### src/rtl/move_sequencer.sv
// move_sequencer
// New-move sequencer for the Othello datapath. It scans 1..8 directions in
// the fixed order U, D, L, R, UL, UR, DL, DR. It runs the validator on every
// direction, then runs the flipper only on directions that validated.
// A per-wait watchdog ends the move if a validator or flipper never answers.
module move_sequencer #(
    parameter int NUM_DIRS = 8,
    parameter int STRIDE   = 10,
    parameter int STEP_W   = 5,
    parameter int TIMEOUT  = 255
) (
    input  logic                clock,
    input  logic                reset,
    input  logic                enable,
    input  logic                s_done_vali,
    input  logic                s_done_flip,
    input  logic                dir_status_in,
    output logic [STEP_W-1:0]   step_o,
    output logic                step_sign_o,
    output logic                ld_vali_o,
    output logic                start_vali,
    output logic                ld_flip_o,
    output logic                start_flip,
    output logic [NUM_DIRS-1:0] dir_mask_o,
    output logic                mv_valid_o,
    output logic                timeout_o,
    output logic                nm_done_o
);

    localparam int DIR_W = (NUM_DIRS > 1) ? $clog2(NUM_DIRS) : 1;
    localparam int CNT_W = (TIMEOUT > 1) ? $clog2(TIMEOUT) : 1;
    localparam logic [DIR_W-1:0] LAST_DIR = DIR_W'(NUM_DIRS - 1);
    // The watchdog fires at the end of the TIMEOUT-th wait cycle.
    localparam logic [CNT_W-1:0] CNT_LAST = (TIMEOUT > 0) ? CNT_W'(TIMEOUT - 1) : '0;

    typedef enum logic [2:0] {
        S_IDLE   = 3'd0,
        S_V_LOAD = 3'd1,
        S_V_WAIT = 3'd2,
        S_F_SCAN = 3'd3,
        S_F_LOAD = 3'd4,
        S_F_WAIT = 3'd5,
        S_FINAL  = 3'd6
    } state_t;

    state_t                r_state;
    logic [DIR_W-1:0]      r_dir_idx;
    logic [CNT_W-1:0]      r_cnt;
    logic [STEP_W-1:0]     r_step;
    logic                  r_sign;
    logic                  r_ld_vali;
    logic                  r_ld_flip;
    logic [NUM_DIRS-1:0]   r_mask;
    logic                  r_mv_valid;
    logic                  r_timeout;
    logic                  r_nm_done;

    logic                  w_dir_last;
    logic [DIR_W-1:0]      w_dir_next;
    logic                  w_wd_expire;
    logic                  w_mask_hit;

    // Step magnitude and sign ({magnitude, sign}) for a direction index.
    function automatic logic [STEP_W:0] dir_step(input logic [DIR_W-1:0] idx);
        logic [STEP_W:0] v;
        case (3'(idx))
            3'd0:    v = {STEP_W'(STRIDE),     1'b1};  // U
            3'd1:    v = {STEP_W'(STRIDE),     1'b0};  // D
            3'd2:    v = {STEP_W'(1),          1'b1};  // L
            3'd3:    v = {STEP_W'(1),          1'b0};  // R
            3'd4:    v = {STEP_W'(STRIDE + 1), 1'b1};  // UL
            3'd5:    v = {STEP_W'(STRIDE - 1), 1'b1};  // UR
            3'd6:    v = {STEP_W'(STRIDE - 1), 1'b0};  // DL
            3'd7:    v = {STEP_W'(STRIDE + 1), 1'b0};  // DR
            default: v = {{STEP_W{1'b0}},      1'b0};
        endcase
        return v;
    endfunction

    assign w_dir_last  = (r_dir_idx == LAST_DIR);
    assign w_dir_next  = r_dir_idx + DIR_W'(1);
    assign w_wd_expire = (TIMEOUT != 0) && (r_cnt == CNT_LAST);
    assign w_mask_hit  = r_mask[r_dir_idx];

    assign step_o      = r_step;
    assign step_sign_o = r_sign;
    assign ld_vali_o   = r_ld_vali;
    assign start_vali  = r_ld_vali;
    assign ld_flip_o   = r_ld_flip;
    assign start_flip  = r_ld_flip;
    assign dir_mask_o  = r_mask;
    assign mv_valid_o  = r_mv_valid;
    assign timeout_o   = r_timeout;
    assign nm_done_o   = r_nm_done;

    // Sequencer FSM; every output is a register loaded on the edge that enters its state.
    always_ff @(posedge clock or posedge reset) begin
        if (reset) begin
            r_state    <= S_IDLE;
            r_dir_idx  <= '0;
            r_cnt      <= '0;
            r_step     <= '0;
            r_sign     <= 1'b0;
            r_ld_vali  <= 1'b0;
            r_ld_flip  <= 1'b0;
            r_mask     <= '0;
            r_mv_valid <= 1'b0;
            r_timeout  <= 1'b0;
            r_nm_done  <= 1'b0;
        end else begin
            // Strobes and the completion pulse last a single cycle.
            r_ld_vali <= 1'b0;
            r_ld_flip <= 1'b0;
            r_nm_done <= 1'b0;
            case (r_state)
                S_IDLE: begin
                    if (enable) begin
                        r_dir_idx         <= '0;
                        r_mask            <= '0;
                        r_mv_valid        <= 1'b0;
                        r_timeout         <= 1'b0;
                        {r_step, r_sign}  <= dir_step('0);
                        r_ld_vali         <= 1'b1;
                        r_state           <= S_V_LOAD;
                    end else begin
                        r_state <= S_IDLE;
                    end
                end
                S_V_LOAD: begin
                    r_cnt   <= '0;
                    r_state <= S_V_WAIT;
                end
                S_V_WAIT: begin
                    // A done in the expiry cycle still counts: done is tested first.
                    if (s_done_vali) begin
                        r_mask[r_dir_idx] <= dir_status_in;
                        if (w_dir_last) begin
                            r_dir_idx <= '0;
                            r_state   <= S_F_SCAN;
                        end else begin
                            r_dir_idx        <= w_dir_next;
                            {r_step, r_sign} <= dir_step(w_dir_next);
                            r_ld_vali        <= 1'b1;
                            r_state          <= S_V_LOAD;
                        end
                    end else if (w_wd_expire) begin
                        r_timeout  <= 1'b1;
                        r_mv_valid <= 1'b0;
                        r_nm_done  <= 1'b1;
                        r_state    <= S_FINAL;
                    end else begin
                        r_cnt <= r_cnt + CNT_W'(1);
                    end
                end
                S_F_SCAN: begin
                    if (w_mask_hit) begin
                        {r_step, r_sign} <= dir_step(r_dir_idx);
                        r_ld_flip        <= 1'b1;
                        r_state          <= S_F_LOAD;
                    end else if (w_dir_last) begin
                        r_mv_valid <= |r_mask;
                        r_nm_done  <= 1'b1;
                        r_state    <= S_FINAL;
                    end else begin
                        r_dir_idx <= w_dir_next;
                    end
                end
                S_F_LOAD: begin
                    r_cnt   <= '0;
                    r_state <= S_F_WAIT;
                end
                S_F_WAIT: begin
                    if (s_done_flip) begin
                        if (w_dir_last) begin
                            r_mv_valid <= |r_mask;
                            r_nm_done  <= 1'b1;
                            r_state    <= S_FINAL;
                        end else begin
                            r_dir_idx <= w_dir_next;
                            r_state   <= S_F_SCAN;
                        end
                    end else if (w_wd_expire) begin
                        r_timeout  <= 1'b1;
                        r_mv_valid <= 1'b0;
                        r_nm_done  <= 1'b1;
                        r_state    <= S_FINAL;
                    end else begin
                        r_cnt <= r_cnt + CNT_W'(1);
                    end
                end
                S_FINAL: begin
                    r_state <= S_IDLE;
                end
                default: begin
                    r_state <= S_IDLE;
                end
            endcase
        end
    end

endmodule

### config.mk
export PLATFORM = ihp-sg13g2
export DESIGN_NAME = move_sequencer
export DESIGN_NICKNAME = d
export VERILOG_FILES = /design/src/rtl/move_sequencer.sv
export SDC_FILE = /design/constraint.sdc
export NUM_CORES = 1
export LEC_CHECK = 0
export ABC_AREA = 1
export BUFFER_PORTS_ARGS = -buffer_cell sg13g2_buf_2
export CAP_MARGIN = 20
export CORE_MARGIN = 17
export CORE_UTILIZATION = 50
export DETAILED_ROUTE_END_ITERATION = 8
export MAX_ROUTING_LAYER = Metal4
export PLACE_DENSITY = 0.71
export REMOVE_ABC_BUFFERS = 1
export SLEW_MARGIN = 10
export SYNTH_ARGS = -nofsm -noshare
export SYNTH_HDL_FRONTEND = slang
export SYNTH_SLANG_ARGS = --single-unit
### constraint.sdc
create_clock -name clock -period 1.69 [get_ports clock]
set_clock_uncertainty 0.2 [all_clocks]
set_input_delay 0.0845 -clock clock [delete_from_list [all_inputs] [get_ports clock]]
set_output_delay 0.0845 -clock clock [all_outputs]
set_load 0.03 [all_outputs]
### ihp-sg13g2_excerpts/config.mk
# From ihp-sg13g2/config.mk (excerpt)
# The design's config.mk overrides what is set with ?=.
export DONT_USE_CELLS += \
sg13g2_lgcp_1 \
sg13g2_sighold \
sg13g2_slgcp_1 \
sg13g2_dfrbp_2
export IO_PLACER_V ?= Metal2
export IO_PLACER_H ?= Metal3
export CORE_MARGIN ?= 17.5
export PLACE_DENSITY ?= 0.65
export MIN_ROUTING_LAYER    ?= Metal2
export MAX_ROUTING_LAYER    ?= Metal5
### ihp-sg13g2_excerpts/tech.lef
# From ihp-sg13g2/lef/sg13g2_tech.lef (excerpt)
LAYER Metal2
  TYPE ROUTING ;
  DIRECTION VERTICAL ;
  PITCH 0.48 ;
  WIDTH 0.20 ;
END Metal2
LAYER Metal3
  TYPE ROUTING ;
  DIRECTION HORIZONTAL ;
  PITCH 0.42 ;
  WIDTH 0.20 ;
END Metal3
LAYER Metal4
  TYPE ROUTING ;
  DIRECTION VERTICAL ;
  PITCH 0.48 ;
  WIDTH 0.20 ;
END Metal4
LAYER Metal5
  TYPE ROUTING ;
  DIRECTION HORIZONTAL ;
  PITCH 0.42 ;
  WIDTH 0.20 ;
END Metal5
# From ihp-sg13g2/lef/sg13g2_stdcell.lef (excerpt)
SITE CoreSite
  CLASS CORE ;
  SIZE 0.48 BY 3.78 ;
END CoreSite
### ihp-sg13g2_excerpts/setRC.tcl
# From ihp-sg13g2/setRC.tcl (excerpt)
# Resistance in kohm and capacitance in pF, per um of wire. Final timing uses extracted values instead.
set_layer_rc -layer Metal2 -resistance 2.53519E-03 -capacitance 1.69121E-04
set_layer_rc -layer Metal3 -resistance 1.54329E-03 -capacitance 1.82832E-04
set_layer_rc -layer Metal4 -resistance 6.31424E-04 -capacitance 1.66454E-04
set_layer_rc -layer Metal5 -resistance 6.84051E-04 -capacitance 8.57431E-05
set_wire_rc -signal -resistance 2.07259E-03 -capacitance 1.73072E-04
set_wire_rc -clock -resistance 2.48603E-03 -capacitance 1.44812E-04
### ihp-sg13g2_excerpts/cells.lib
/* Excerpt of the cell library that the flow read, with its values unchanged. Cells: for some kinds
   of gate, the type with the most instances after synthesis (run 1). It also covers part of the
   worst setup path after layout (run 1). Some of that path's arcs have their delay table, in full.
   Further tables are examples, with their first few index points only. Everything else is left out.
   */
/* ihp-sg13g2/lib/sg13g2_stdcell_typ_1p20V_25C.lib */
library (sg13g2_stdcell_typ_1p20V_25C) {
  delay_model : table_lookup;
  capacitive_load_unit (1,pf);
  leakage_power_unit : "1pW";
  time_unit : "1ns";
  voltage_unit : "1V";
  nom_temperature : 25;
  nom_voltage : 1.2;
  operating_conditions (sg13g2_stdcell_typ_1p20V_25C) {
    process : 1;
    temperature : 25;
    voltage : 1.2;
  }
  power_lut_template (POWER_7x7ds1) {
    variable_1 : input_transition_time;
    variable_2 : total_output_net_capacitance;
  }
  lu_table_template (TIMING_DELAY_7x7ds1) {
    variable_1 : input_net_transition;
    variable_2 : total_output_net_capacitance;
  }
  power_lut_template (passive_POWER_7x1ds1) {
    variable_1 : input_transition_time;
  }
  cell (sg13g2_dfrbpq_1) {
    area : 48.9888;
    cell_leakage_power : 510.516;
    pin (Q) {
      direction : "output";
      function : "IQ";
    }
    pin (CLK) {
      direction : "input";
      capacitance : 0.00276968;
      rise_capacitance : 0.00296935;
      fall_capacitance : 0.00253673;
      internal_power () {
        rise_power (passive_POWER_7x1ds1) {
          index_1 ("0.0186, 0.0966");
          values ( \
            "0.0110468, 0.0106605" \
          );
        }
      }
    }
    pin (D) {
      direction : "input";
      capacitance : 0.00141962;
      rise_capacitance : 0.00140953;
      fall_capacitance : 0.00142972;
    }
    pin (RESET_B) {
      direction : "input";
      capacitance : 0.00508666;
      rise_capacitance : 0.00509659;
      fall_capacitance : 0.00507838;
    }
    ff (IQ,IQN) {
      clear : "RESET_B'";
      clocked_on : "CLK";
      next_state : "D";
    }
  }
  cell (sg13g2_inv_1) {
    area : 5.4432;
    cell_leakage_power : 63.0032;
    pin (Y) {
      direction : "output";
      function : "!(A)";
    }
    pin (A) {
      direction : "input";
      capacitance : 0.00286745;
      rise_capacitance : 0.0029192;
      fall_capacitance : 0.00281571;
    }
  }
  cell (sg13g2_nand2_1) {
    area : 7.2576;
    cell_leakage_power : 81.2456;
    pin (Y) {
      direction : "output";
      function : "!(A*B)";
      internal_power () {
        related_pin : "B";
        rise_power (POWER_7x7ds1) {
          index_1 ("0.0186, 0.0966");
          index_2 ("0.001, 0.0234, 0.039");
          values ( \
            "0.00191815, 0.00206323, 0.00203896", \
            "0.00176814, 0.00192937, 0.00193448" \
          );
        }
      }
    }
    pin (A) {
      direction : "input";
      capacitance : 0.00288593;
      rise_capacitance : 0.00292764;
      fall_capacitance : 0.00284422;
    }
    pin (B) {
      direction : "input";
      capacitance : 0.00297812;
      rise_capacitance : 0.00309603;
      fall_capacitance : 0.0028602;
    }
  }
  cell (sg13g2_nand2_2) {
    area : 10.8864;
    pin (Y) {
      direction : "output";
      function : "!(A*B)";
      timing () {
        related_pin : "A";
        timing_sense : negative_unate;
        timing_type : combinational;
        cell_rise (TIMING_DELAY_7x7ds1) {
          index_1 ("0.0186, 0.0966, 0.174, 0.3294, 0.6408, 1.263, 2.5074");
          index_2 ("0.001, 0.0468, 0.078, 0.1296, 0.216, 0.36, 0.6");
          values ( \
            "0.0204448, 0.0866931, 0.130066, 0.201709, 0.321519, 0.521535, 0.854174", \
            "0.0389719, 0.129352, 0.17423, 0.246253, 0.366263, 0.566894, 0.898911", \
            "0.0479238, 0.162963, 0.213153, 0.287989, 0.408361, 0.608127, 0.94122", \
            "0.0586559, 0.215349, 0.278572, 0.365618, 0.493871, 0.696396, 1.0294", \
            "0.0700427, 0.290943, 0.376267, 0.490198, 0.644725, 0.866484, 1.20814", \
            "0.0791267, 0.387389, 0.510154, 0.665455, 0.870482, 1.14542, 1.53377", \
            "0.0791996, 0.503868, 0.678895, 0.90381, 1.19155, 1.56492, 2.05927" \
          );
        }
      }
    }
    pin (A) {
      direction : "input";
      capacitance : 0.00559162;
      rise_capacitance : 0.00568422;
      fall_capacitance : 0.00549903;
    }
    pin (B) {
      direction : "input";
      capacitance : 0.00571313;
      rise_capacitance : 0.00595231;
      fall_capacitance : 0.00547395;
    }
  }
  cell (sg13g2_nor2_2) {
    area : 10.8864;
    pin (Y) {
      direction : "output";
      function : "!(A+B)";
      timing () {
        related_pin : "A";
        timing_sense : negative_unate;
        timing_type : combinational;
        cell_fall (TIMING_DELAY_7x7ds1) {
          index_1 ("0.0186, 0.0966, 0.174, 0.3294, 0.6408, 1.263, 2.5074");
          index_2 ("0.001, 0.0234, 0.039, 0.0648, 0.108, 0.18, 0.3");
          values ( \
            "0.0236448, 0.0508169, 0.0683908, 0.097183, 0.145152, 0.224997, 0.357875", \
            "0.0488899, 0.091966, 0.11369, 0.145627, 0.195128, 0.275196, 0.407952", \
            "0.0630889, 0.119788, 0.147083, 0.184969, 0.24015, 0.323685, 0.457255", \
            "0.0821447, 0.160538, 0.196736, 0.246165, 0.313683, 0.409898, 0.552432", \
            "0.107761, 0.21851, 0.269656, 0.336558, 0.427792, 0.549322, 0.718819", \
            "0.140389, 0.295625, 0.369342, 0.466302, 0.592059, 0.759088, 0.979223", \
            "0.180284, 0.392225, 0.497334, 0.637543, 0.821696, 1.05597, 1.36156" \
          );
        }
      }
    }
    pin (A) {
      direction : "input";
      capacitance : 0.00580332;
      rise_capacitance : 0.0057576;
      fall_capacitance : 0.00584904;
    }
    pin (B) {
      direction : "input";
      capacitance : 0.00560432;
      rise_capacitance : 0.00575112;
      fall_capacitance : 0.00545751;
    }
  }
  cell (sg13g2_o21ai_1) {
    area : 9.072;
    cell_leakage_power : 126.64;
    pin (Y) {
      direction : "output";
      function : "!((A1+A2)*B1)";
    }
    pin (A1) {
      direction : "input";
      capacitance : 0.00337155;
      rise_capacitance : 0.00346418;
      fall_capacitance : 0.00327892;
    }
    pin (A2) {
      direction : "input";
      capacitance : 0.0033406;
      rise_capacitance : 0.00352754;
      fall_capacitance : 0.00315366;
    }
    pin (B1) {
      direction : "input";
      capacitance : 0.00320963;
      rise_capacitance : 0.00329962;
      fall_capacitance : 0.00311964;
    }
  }
}
# Word level (Yosys, flattened, before mapping)
# Memory sizes are Yosys's and may differ from the RTL's.
# Cells that the tools add are included.
[word_totals] rom_bits=64 memories=2 regBits=33 elab_cells=109
[memory_table] memory="(name not given)" depth=8 word_bits=4 read_ports=1 rd_clocked_by_memory_dff=0 wr=0 line="66" rtl="case (3'(idx))"
[memory_table] memory="(name not given)" depth=8 word_bits=4 read_ports=1 rd_clocked_by_memory_dff=0 wr=0 line="66"
[classes] n_eq_ne=16 n_reduce_logical=15 n_lt_le_gt_ge=2 add_sub_neg=2 n_mux=61
[ops] operator="$mux 8" n=5
[ops] operator="$mux 3" n=12
[ops] operator="$mux 1" n=26
[ops] operator="$pmux 8 s3" n=1
[ops] operator="$mux 5" n=4
[ops] operator="$pmux 3 s6" n=1
[ops] operator="$ne 2x2->1 const B" n=8
[ops] operator="$pmux 8 s2" n=1
[ops] operator="$pmux 5 s3" n=1
[ops] operator="$pmux 3 s4" n=1
[ops] operator="$reduce_and 5->1" n=2
[ops] operator="$eq 3x3->1 const B" n=3
[ops] operator="$pmux 1 s3" n=3
[ops] operator="$reduce_bool 3->1" n=3
[ops] operator="$add 8x1->8 const B" n=1
[ops] operator="$bwmux 8" n=1
[ops] operator="$eq 8x8->1 const B" n=1
[ops] operator="$reduce_and 4->1" n=2
[ops] operator="$reduce_or 8->1" n=1
[ops] operator="$eq 3x2->1 const B" n=2
[ops] operator="$reduce_and 3->1" n=2
[ops] operator="$lt 3x4->1 const B" n=1
[ops] operator="$pmux 1 s4" n=1
[ops] operator="$reduce_bool 4->1" n=1
[ops] operator="other kinds (12)" n=12

# Logic depth before layout (Yosys ltp)
# Gate-level depths: netlist (run 1).
[logic_depth] word_depth=7 depth_mapped=13 mapped_depth_nobuf=11

# Least setup slack after synthesis (run 1)
# No wires, ideal clock.
[synth_path] path_type="register to register" startpoint="register r_dir_idx[1]" endpoint="register r_step[0] (netlist: step_o[0])" path_buffers=3 arrival_time_ns=0.937 path_stages_with_launch=13 setup_slack_ns=0.432 cell_sequence="dfrbpq_1 > buf_8 > nand2_2 > nor2b_2 > buf_8 > nand2_2 > nand2_1 > nor2_2 > nand3_1 > buf_4 > nand3_1 > nand2_1 > nand2_1"
[synth_between] elab_chain_cells=5 elab_cells_between_ends=13 cone_classes="1 x add/sub; 3 x eq/ne; 6 x mux; 1 x reduce/logical; 2 x memory"
[synth_lines] element="start, declared" line="47" rtl="logic [DIR_W-1:0] r_dir_idx;"
[synth_lines] element="start signal, assigned" line="141" rtl="r_dir_idx <= w_dir_next;"
[synth_lines] element="start signal, assigned" line="165" rtl="r_dir_idx <= w_dir_next;"
[synth_lines] element="start signal, assigned" line="179" rtl="r_dir_idx <= w_dir_next;"
[synth_lines] element="$add 3x1->3" line="81" rtl="assign w_dir_next = r_dir_idx + DIR_W'(1);"
[synth_lines] element="$mem_v2 8x4"
[synth_lines] element="$mux 5" line="137" rtl="if (w_dir_last) begin"
[synth_lines] element="$mux 5" line="135" rtl="if (s_done_vali) begin"
[synth_lines] element="$pmux 5 s3" line="115" rtl="case (r_state)"
[synth_lines] element="end signal, assigned" line="122" rtl="{r_step, r_sign} <= dir_step('0);"
[synth_lines] element="end signal, assigned" line="142" rtl="{r_step, r_sign} <= dir_step(w_dir_next);"
[synth_lines] element="end signal, assigned" line="157" rtl="{r_step, r_sign} <= dir_step(r_dir_idx);"
[synth_lines] element="end, declared" line="49" rtl="logic [STEP_W-1:0] r_step;"
# Several ways; a longest one is shown, not always the timed one. The select of a mux whose other input is x is not followed.
# A chain may end at the register's enable or synchronous reset.

# Worst setup path after layout (run 1)
[layout_path] startpoint="register r_state[2]" endpoint="register r_mask[5] (netlist: dir_mask_o[5])"
[layout_between] elab_chain_cells=3 elab_cells_between_ends=7 cone_classes="3 x eq/ne; 1 x mux; 3 x reduce/logical"
[layout_lines] element="start, declared" line="46" rtl="state_t r_state;"
[layout_lines] element="start signal, assigned" line="99" rtl="r_state <= S_IDLE;"
[layout_lines] element="start signal, assigned" line="124" rtl="r_state <= S_V_LOAD;"
[layout_lines] element="start signal, assigned" line="126" rtl="r_state <= S_IDLE;"
[layout_lines] element="$eq 3x2->1 / $logic_not 3->1 (equally long branches)" line="115"
[layout_lines] element="$ne 2x2->1 (no line) / $reduce_bool 2->1 (equally long branches)"
[layout_lines] element="$reduce_and 3->1 (no line)"
[layout_lines] element="end signal, assigned by index" line="136" rtl="r_mask[r_dir_idx] <= dir_status_in;"
[layout_lines] element="end, declared" line="53" rtl="logic [NUM_DIRS-1:0] r_mask;"
# Several ways; a longest one is shown, not always the timed one.

# Use of the excerpt's cells after synthesis (run 1)
[synth_cells_by_type] lib_cell="nand2_1" n=62 area_um2=450.0
[synth_cells_by_type] lib_cell="dfrbpq_1" n=31 area_um2=1518.7
[synth_cells_by_type] lib_cell="inv_1" n=31 area_um2=168.7
[synth_cells_by_type] lib_cell="o21ai_1" n=28 area_um2=254.0
[synth_cells_by_type] lib_cell="nor2_2" n=8 area_um2=87.1
[synth_cells_by_type] lib_cell="nand2_2" n=7 area_um2=76.2
[synth_cells_by_type] lib_cell="other types (22)" n=101 area_um2=1008.7
[synth_cells_by_type] lib_cell="all cells" n=268 area_um2=3563.4

# Slew, load and delay along the final worst setup path (run 1)
# Extracted parasitics: loads include the wires, and delays are computed at the effective capacitance, not at the whole load.
[layout_path_start] path_type="register to register" launch_clk_at_ns=0.2242
[layout_arcs] lib_cell="dfrbpq_1" pins="CLK -> Q" edges="rise -> rise" wire_delay_in_ns=0.0000 input_slew_ns=0.0407 fanout=4 output_load_pF=0.0284 cell_delay_ns=0.2460
[layout_arcs] lib_cell="nor2_2" pins="A -> Y" edges="rise -> fall" wire_delay_in_ns=0.0004 input_slew_ns=0.1207 fanout=4 output_load_pF=0.0177 cell_delay_ns=0.0887
[layout_arcs] lib_cell="nand2_2" pins="A -> Y" edges="fall -> rise" wire_delay_in_ns=0.0001 input_slew_ns=0.0576 fanout=8 output_load_pF=0.0494 cell_delay_ns=0.1110
[layout_arcs] lib_cell="inv_4" pins="A -> Y" edges="rise -> fall" wire_delay_in_ns=0.0007 input_slew_ns=0.1151 fanout=8 output_load_pF=0.0333 cell_delay_ns=0.0657
[layout_arcs] lib_cell="nand2_1" pins="A -> Y" edges="fall -> rise" wire_delay_in_ns=0.0003 input_slew_ns=0.0472 fanout=2 output_load_pF=0.0128 cell_delay_ns=0.0682
[layout_arcs] lib_cell="nand2_2" pins="A -> Y" edges="rise -> fall" wire_delay_in_ns=0.0002 input_slew_ns=0.0651 fanout=2 output_load_pF=0.0134 cell_delay_ns=0.0708
[layout_arcs] lib_cell="nor2_2" pins="B -> Y" edges="fall -> rise" wire_delay_in_ns=0.0002 input_slew_ns=0.0571 fanout=2 output_load_pF=0.0086 cell_delay_ns=0.0664
[layout_arcs] lib_cell="nand3_1" pins="A -> Y" edges="rise -> fall" wire_delay_in_ns=0.0001 input_slew_ns=0.0574 fanout=8 output_load_pF=0.0401 cell_delay_ns=0.2983
[layout_arcs] lib_cell="o21ai_1" pins="A2 -> Y" edges="fall -> rise" wire_delay_in_ns=0.0005 input_slew_ns=0.3421 fanout=1 output_load_pF=0.0039 cell_delay_ns=0.1684
[layout_path_end] arrival_time_ns=1.4101 required_ns=1.5634 setup_slack_ns=0.1534

==> results of run 1 <==
[layer usage]
metal / routed length [um] / vias to the layer above / share of wire (%) / global-route usage (%)
Metal5: 0 / - / 0 / -
Metal4: 349 / 0 / 5.2 / 0
Metal3: 2950 / 66 / 44 / 11.0
Metal2: 3350 / 793 / 50 / 18.0
Metal1: - / 986 / - / -
[cells in the final DEF, fill, tap and decap left out]
master,count
nand2_1,62
inv_1,32
dfrbpq_1,31
o21ai_1,28
nand3_1,27
buf_2,24
nor2_1,17
buf_1,15
buf_4,9
nor2_2,8
a21oi_1,8
nand2_2,7
dlygate4sd3_1,6
nand4_1,5
nor3_1,5
xnor2_1,5
inv_4,4
nand2b_1,4
nor4_1,3
nor2b_2,2
inv_2,2
a21o_1,2
a22oi_1,2
tielo,2
nand3b_1,1
xor2_1,1
nor2b_1,1
a221oi_1,1
buf_8,1
[per-stage QoR]
step	total power, mW	setup WS [ns]	instances	util, %	hold WS [ns]
final	2.86	0.153	315	60.2	0.0853
after detailed placement	2.46	0.116	296	56.4	0.0793
after global routing	3.05	0.0136	315	60.2	0.104
after CTS	2.85	0.0993	312	59.9	0.0900
after floorplan	2.15	0.307	259	-	0.00430
after global placement	2.45	0.125	296	56.4	0.0747
[sequential cells by signal (all words and copies together), names as in the netlist]
register	cells
r_state	3
r_cnt	8
step_o	3
nm_done_o	1
r_dir_idx	3
ld_flip_o	1
dir_mask_o	8
timeout_o	1
ld_vali_o	1
step_sign_o	1
mv_valid_o	1
[cells by family (layout without fill, tap and decap cells)]
| group | Yosys count | in the layout | synth area share, % |
|---|---|---|---|
| compound gates | 41 | 41 | 10.9 |
| xor+xnor | 6 | 6 | 2.44 |
| buf+inv | 47 | 93 | 10.2 |
| flops | 31 | 31 | 42.6 |
| other cells | 1 | 2 | 0.204 |
| simple gates | 142 | 142 | 33.6 |
[power by group through the flow]
stage	sequential [mW]	combinational [mW]	clock, mW
2_1_floorplan	1.45	0.700	0
3_5_place_dp	1.38	1.09	0
6_report	1.36	1.13	0.364
3_3_place_gp	1.37	1.09	0
4_1_cts	1.36	1.11	0.375
5_1_grt	1.38	1.26	0.406
[worst reg2reg max path, stage delays in order, from the launching register on]
cell,delay (ns)
dfrbpq_1,0.25
nor2_2,0.09
nand2_2,0.11
inv_4,0.07
nand2_1,0.07
nand2_2,0.07
nor2_2,0.07
nand3_1,0.30
o21ai_1,0.17
[cell type report]
class                      count  area, um2
clock buffer                   9        131
clock inverter                 1       5.44
fill                         386       2650
inverter                      37        227
multi-input combinational    189       1670
sequential                    31       1520
tie                            2       14.5
timing repair buffer          46        448
[what timing repair did]
item,4_1_cts,5_1_grt
endpoints found under the hold margin,13,0
endpoints found under the setup margin,0,4
hold buffers,6,0
setup buffers,0,3
[worst min-delay path by stage]
stage                 to  slack [ns]  depth (start not counted)
2_1_floorplan  ld_vali_o       0.004                          2
3_3_place_gp   step_o[1]        0.07                          2
3_5_place_dp   step_o[0]        0.08                          2
4_1_cts        step_o[1]        0.09                          2
5_1_grt        step_o[1]        0.10                          2
6_report       step_o[1]        0.09                          2
==> impl_metrics.yaml, run 1 <==
outcome:
  run_status: "finished, final reports clean"
sta:
  setup_viol: 0
  tightest_slew_ns: 0.342
  final_hold_viol_count: 0
  fin_crit_sh_pct: 90.9
  drv_fanout: 0
  max-slew-margin-rel_pct: 86.4
  max_freq_mhz: 651
  slew_violations: 0
  setup_tns_ns: 0
  finalCriticalPeriod_ns: 1.54
  rsz0062_at_grt: "false"
placement:
  dpl.hpwl_um: 5230
  postPlaceCellArea_mm2: 0.00376
  io_buffers: 24
  place_congestion: 0.600
grt:
  grt_max_degree: 9
  antenna_found_initial: 0
  grt_pass1_wl_um: 11000
  grt_util_all_layers_pct: 9.79
  grt_overflow: 0
  grt_pass1_vias: 1874
power_and_ir_drop:
  power_density_mw_per_mm2: 711
  internal-power_mw: 1.85
  comb_power_share_pct: 39.5
  seqPwrFrac_pct: 47.7
  switching_share_pct: 35.3
  p_clk_share_pct: 12.8
  switchingPower_mw: 1.01
  ir_drop_mv: 12.8
  p_leak_nw: 183
critical_path:
  worst-r2r-setup-slack_ns: 0.15
  cp-start-kind: "flop"
  critical_path_class: "reg2reg"
  slowest_stage: "nand3_1"
  crit_path_max_fanout: 8
  cp-startpoint: "r_state[2]"
  cp_data_required_time_ns: 1.56
  crit_chain: "nor2_2, nand2_2, inv_4, nand2_1, nand2_2, nor2_2, nand3_1, o21ai_1"
  reg2reg_from: "r_state[2]"
  cp-endpoint: "dir_mask_o[5]"
  r2r_end: "dir_mask_o[5]"
  path_delay_family: "simple AND/OR/NAND/NOR gates"
  cp.depth: 8
  cp.arrival_ns: 1.41
  reg2reg_depth: 8
  cpPeakStageDelay_ns: 0.30
  crit_buf_inv: 1
  cp-end-kind: "flop"
clock_tree:
  cts_buffers: 9
  path_clk_slew_ns: 0.04
  clock_path_buffers: 2
  htree_num_levels: 3
  cts_sinks: 31
  ctsRootBufferMaster: "buf_4"
  worstSkewPairLatency_ns: 0.22
  ctsResizeCount: 0
  tritoncts: "done"
logic_synthesis:
  synth.avg_cell_area_um2: 13.3
  yosys.area.top_type: "dfrbpq_1"
  ys_seq_area_share_pct: 42.6
  netlist_top_cells_area: "dfrbpq_1 (43%), nand2_1 (13%), o21ai_1 (7.1%)"
  synthesis.area_mm2: 0.00356
  ys_top_cells_by_count: "nand2_1 (62), dfrbpq_1 (31), inv_1 (31)"
  syn-instance-count: 268
  synth_warnings: 1
  yosysTopAreaCellShare_pct: 42.6
  ys.flop_type: "dfrbpq_1"
  synth-seq-cells: 31
  synth.most_common_cell: "nand2_1"
  synthDistinctLibCells: 28
floorplanning:
  core_area_mm2: 0.00667
  tap_cells: 0
  start_util_pct: 53.4
  rows: 21
  dieArea_mm2: 0.0140
  die_h_um: 118
  io_pins: 27
  die-width_um: 118
min_path:
  hold_class: "reg2reg"
  min_from: "step_o[1]"
route:
  postRouteAntennaNets: 0
  drt_wl_total_um: 6650
  drc: 0
  drtIter0Drc: 143
  wl_per_cell_um: 21.1
  routed_via_density: 5.86
  first_pass_iters: 4
  vias: 1845
layout:
  final_area_mm2: 0.00402
  n_antenna_cell: 0
  nets: 322
  drive_above_1_share_pct: 18.1
  syn_to_final_growth_pct: 12.7
flow_run:
  max-cap-violations: 0
Power figures use the tool's default switching activity.
==> run 2: changes to the inputs <==
--- a/config.mk
+++ b/config.mk
@@ -12,7 +12,7 @@
 export CORE_UTILIZATION = 50
 export DETAILED_ROUTE_END_ITERATION = 8
 export MAX_ROUTING_LAYER = Metal4
-export PLACE_DENSITY = 0.71
+export PLACE_DENSITY = 0.74
 export REMOVE_ABC_BUFFERS = 1
 export SLEW_MARGIN = 10
 export SYNTH_ARGS = -nofsm -noshare
==> constraint.sdc (replaced) <==
create_clock -name clock -period 1.4 [get_ports clock]
set_clock_uncertainty 0.2 [all_clocks]
set_input_delay 0.07 -clock clock [delete_from_list [all_inputs] [get_ports clock]]
set_output_delay 0.07 -clock clock [all_outputs]
set_load 0.03 [all_outputs]
==> impl_metrics.yaml, run 2 (synthesis gave the netlist of run 1 again) <==
outcome:
  run_status: "finished, final reports clean"
sta:
  fin_crit_sh_pct: 93.6
  max_freq_mhz: 763
  timing.final.ws_setup_ns: 0.0898
  slew_violations: 0
  drv_fanout: 0
  final_hold_viol_count: 0
  tightest_slew_ns: 0.224
  whs_ns: 0.0215
  max-slew-margin-rel_pct: 91.0
  rsz0062_at_grt: "false"
  setup_viol: 0
  setup_tns_ns: 0
  finalCriticalPeriod_ns: 1.31
layout:
  syn_to_final_growth_pct: 18.0
  nets: 342
  n_antenna_cell: 0
  fin_util_pct: 63.0
  final_cell_mix: "nand2_1 (59), inv_1 (31), buf_2 (30)"
  final_common_cell: "nand2_1"
  drive_above_1_share_pct: 23.3
route:
  drt_wl_total_um: 6650
  postRouteAntennaNets: 0
  first_pass_iters: 4
  drtIter0Drc: 162
  drc: 0
  routed_via_density: 5.66
  vias: 1895
  wl_per_cell_um: 19.9
clock_tree:
  cts_buffers: 9
  tritoncts: "done"
  ctsRootBufferMaster: "buf_4"
  worstSkewPairLatency_ns: 0.22
  cts_sinks: 31
  clock_path_buffers: 2
  path_clk_slew_ns: 0.04
  htree_num_levels: 3
grt:
  grt_max_degree: 9
  grt_overflow: 0
  grt_pass1_vias: 1893
  antenna_found_initial: 0
  grt_util_all_layers_pct: 9.80
  grt_pass1_wl_um: 10900
floorplanning:
  die_h_um: 118
  io_pins: 27
  dieArea_mm2: 0.0140
  core_area_mm2: 0.00667
  tap_cells: 0
  die-width_um: 118
  start_util_pct: 53.4
  rows: 21
power_and_ir_drop:
  p_leak_nw: 171
  ir_drop_mv: 6.47
  power_density_mw_per_mm2: 843
  p_total_mw: 3.54
critical_path:
  reg2reg_depth: 8
  cp.arrival_ns: 1.20
  cp-end-kind: "flop"
  critical_path_class: "reg2reg"
  crit_path_max_fanout: 7
  worst-r2r-setup-slack_ns: 0.09
  cp-start-kind: "flop"
  cp_data_required_time_ns: 1.29
flow_run:
  max-cap-violations: 0
min_path:
  hold_class: "in2async"
placement:
  io_buffers: 24
  place_congestion: 0.584
  dpl.hpwl_um: 5270
  place_ws_ns: -0.00184
## run 2: cell types whose count changed in the layout (fill, tap and decap cells not counted), sizes merged
cell         before  now
buf              49   71
dlygate4sd3       6    4
## run 2: critical path, cell delays in order, from the launching register on
cell and delay [ns]:
dfrbpq_2 0.23, nor2b_2 0.12, nand2_2 0.03, nand2_1 0.06, nor2_2 0.08, nand3_1 0.16
buf_2 0.16, buf_1 0.08, o21ai_1 0.07
## run 2: what timing repair did
| item | 4_1_cts | 5_1_grt |
|---|---|---|
| endpoints found under the setup margin | 1 | 24 |
| pin swaps | 1 | 2 |
| endpoints found under the hold margin | 7 | 0 |
| resized for setup | 1 | 15 |
| hold buffers | 4 | 0 |
| setup buffers | 0 | 2 |
## run 2: final cells by class
| type | instances | area (um2) |
|---|---|---|
| multi-input combinational | 189 | 1690 |
| fill | 384 | 2460 |
| sequential | 31 | 1530 |
| tie | 2 | 14.5 |
| clock buffer | 9 | 131 |
| inverter | 37 | 229 |
| clock inverter | 1 | 5.44 |
| timing repair buffer | 66 | 601 |
## run 2: routing by layer
metal	track usage (%)	share of wire, %	vias to the layer above	wire, um
Metal1	-	-	1029	-
Metal2	17.9	51	818	3410
Metal3	11.1	45	48	2970
Metal4	0	4.2	0	278
Metal5	-	0	-	0
## run 2: final timing paths
path,to,from
min in group clock,step_sign_o,step_sign_o
worst max register to register,nm_done_o,r_dir_idx[2]
worst min register to register,step_sign_o,step_sign_o
max in group asynchronous,ld_vali_o,reset
worst min-delay path,r_cnt[2],reset
worst max-delay path,nm_done_o,r_dir_idx[2]
## run 2: report_power, final
part	switching (mW)	internal (mW)
Clock	0.202	0.236
Combinational	0.905	0.529
Sequential	0.135	1.53
Total	1.24	2.30
## run 2: through the flow
stage / instance area, um2 / cells
finish: 4200 / 335
global route: 4200 / 335
CTS: 4150 / 333
detailed placement: 3950 / 319
global placement: 3950 / 319
floorplan: 3430 / 259
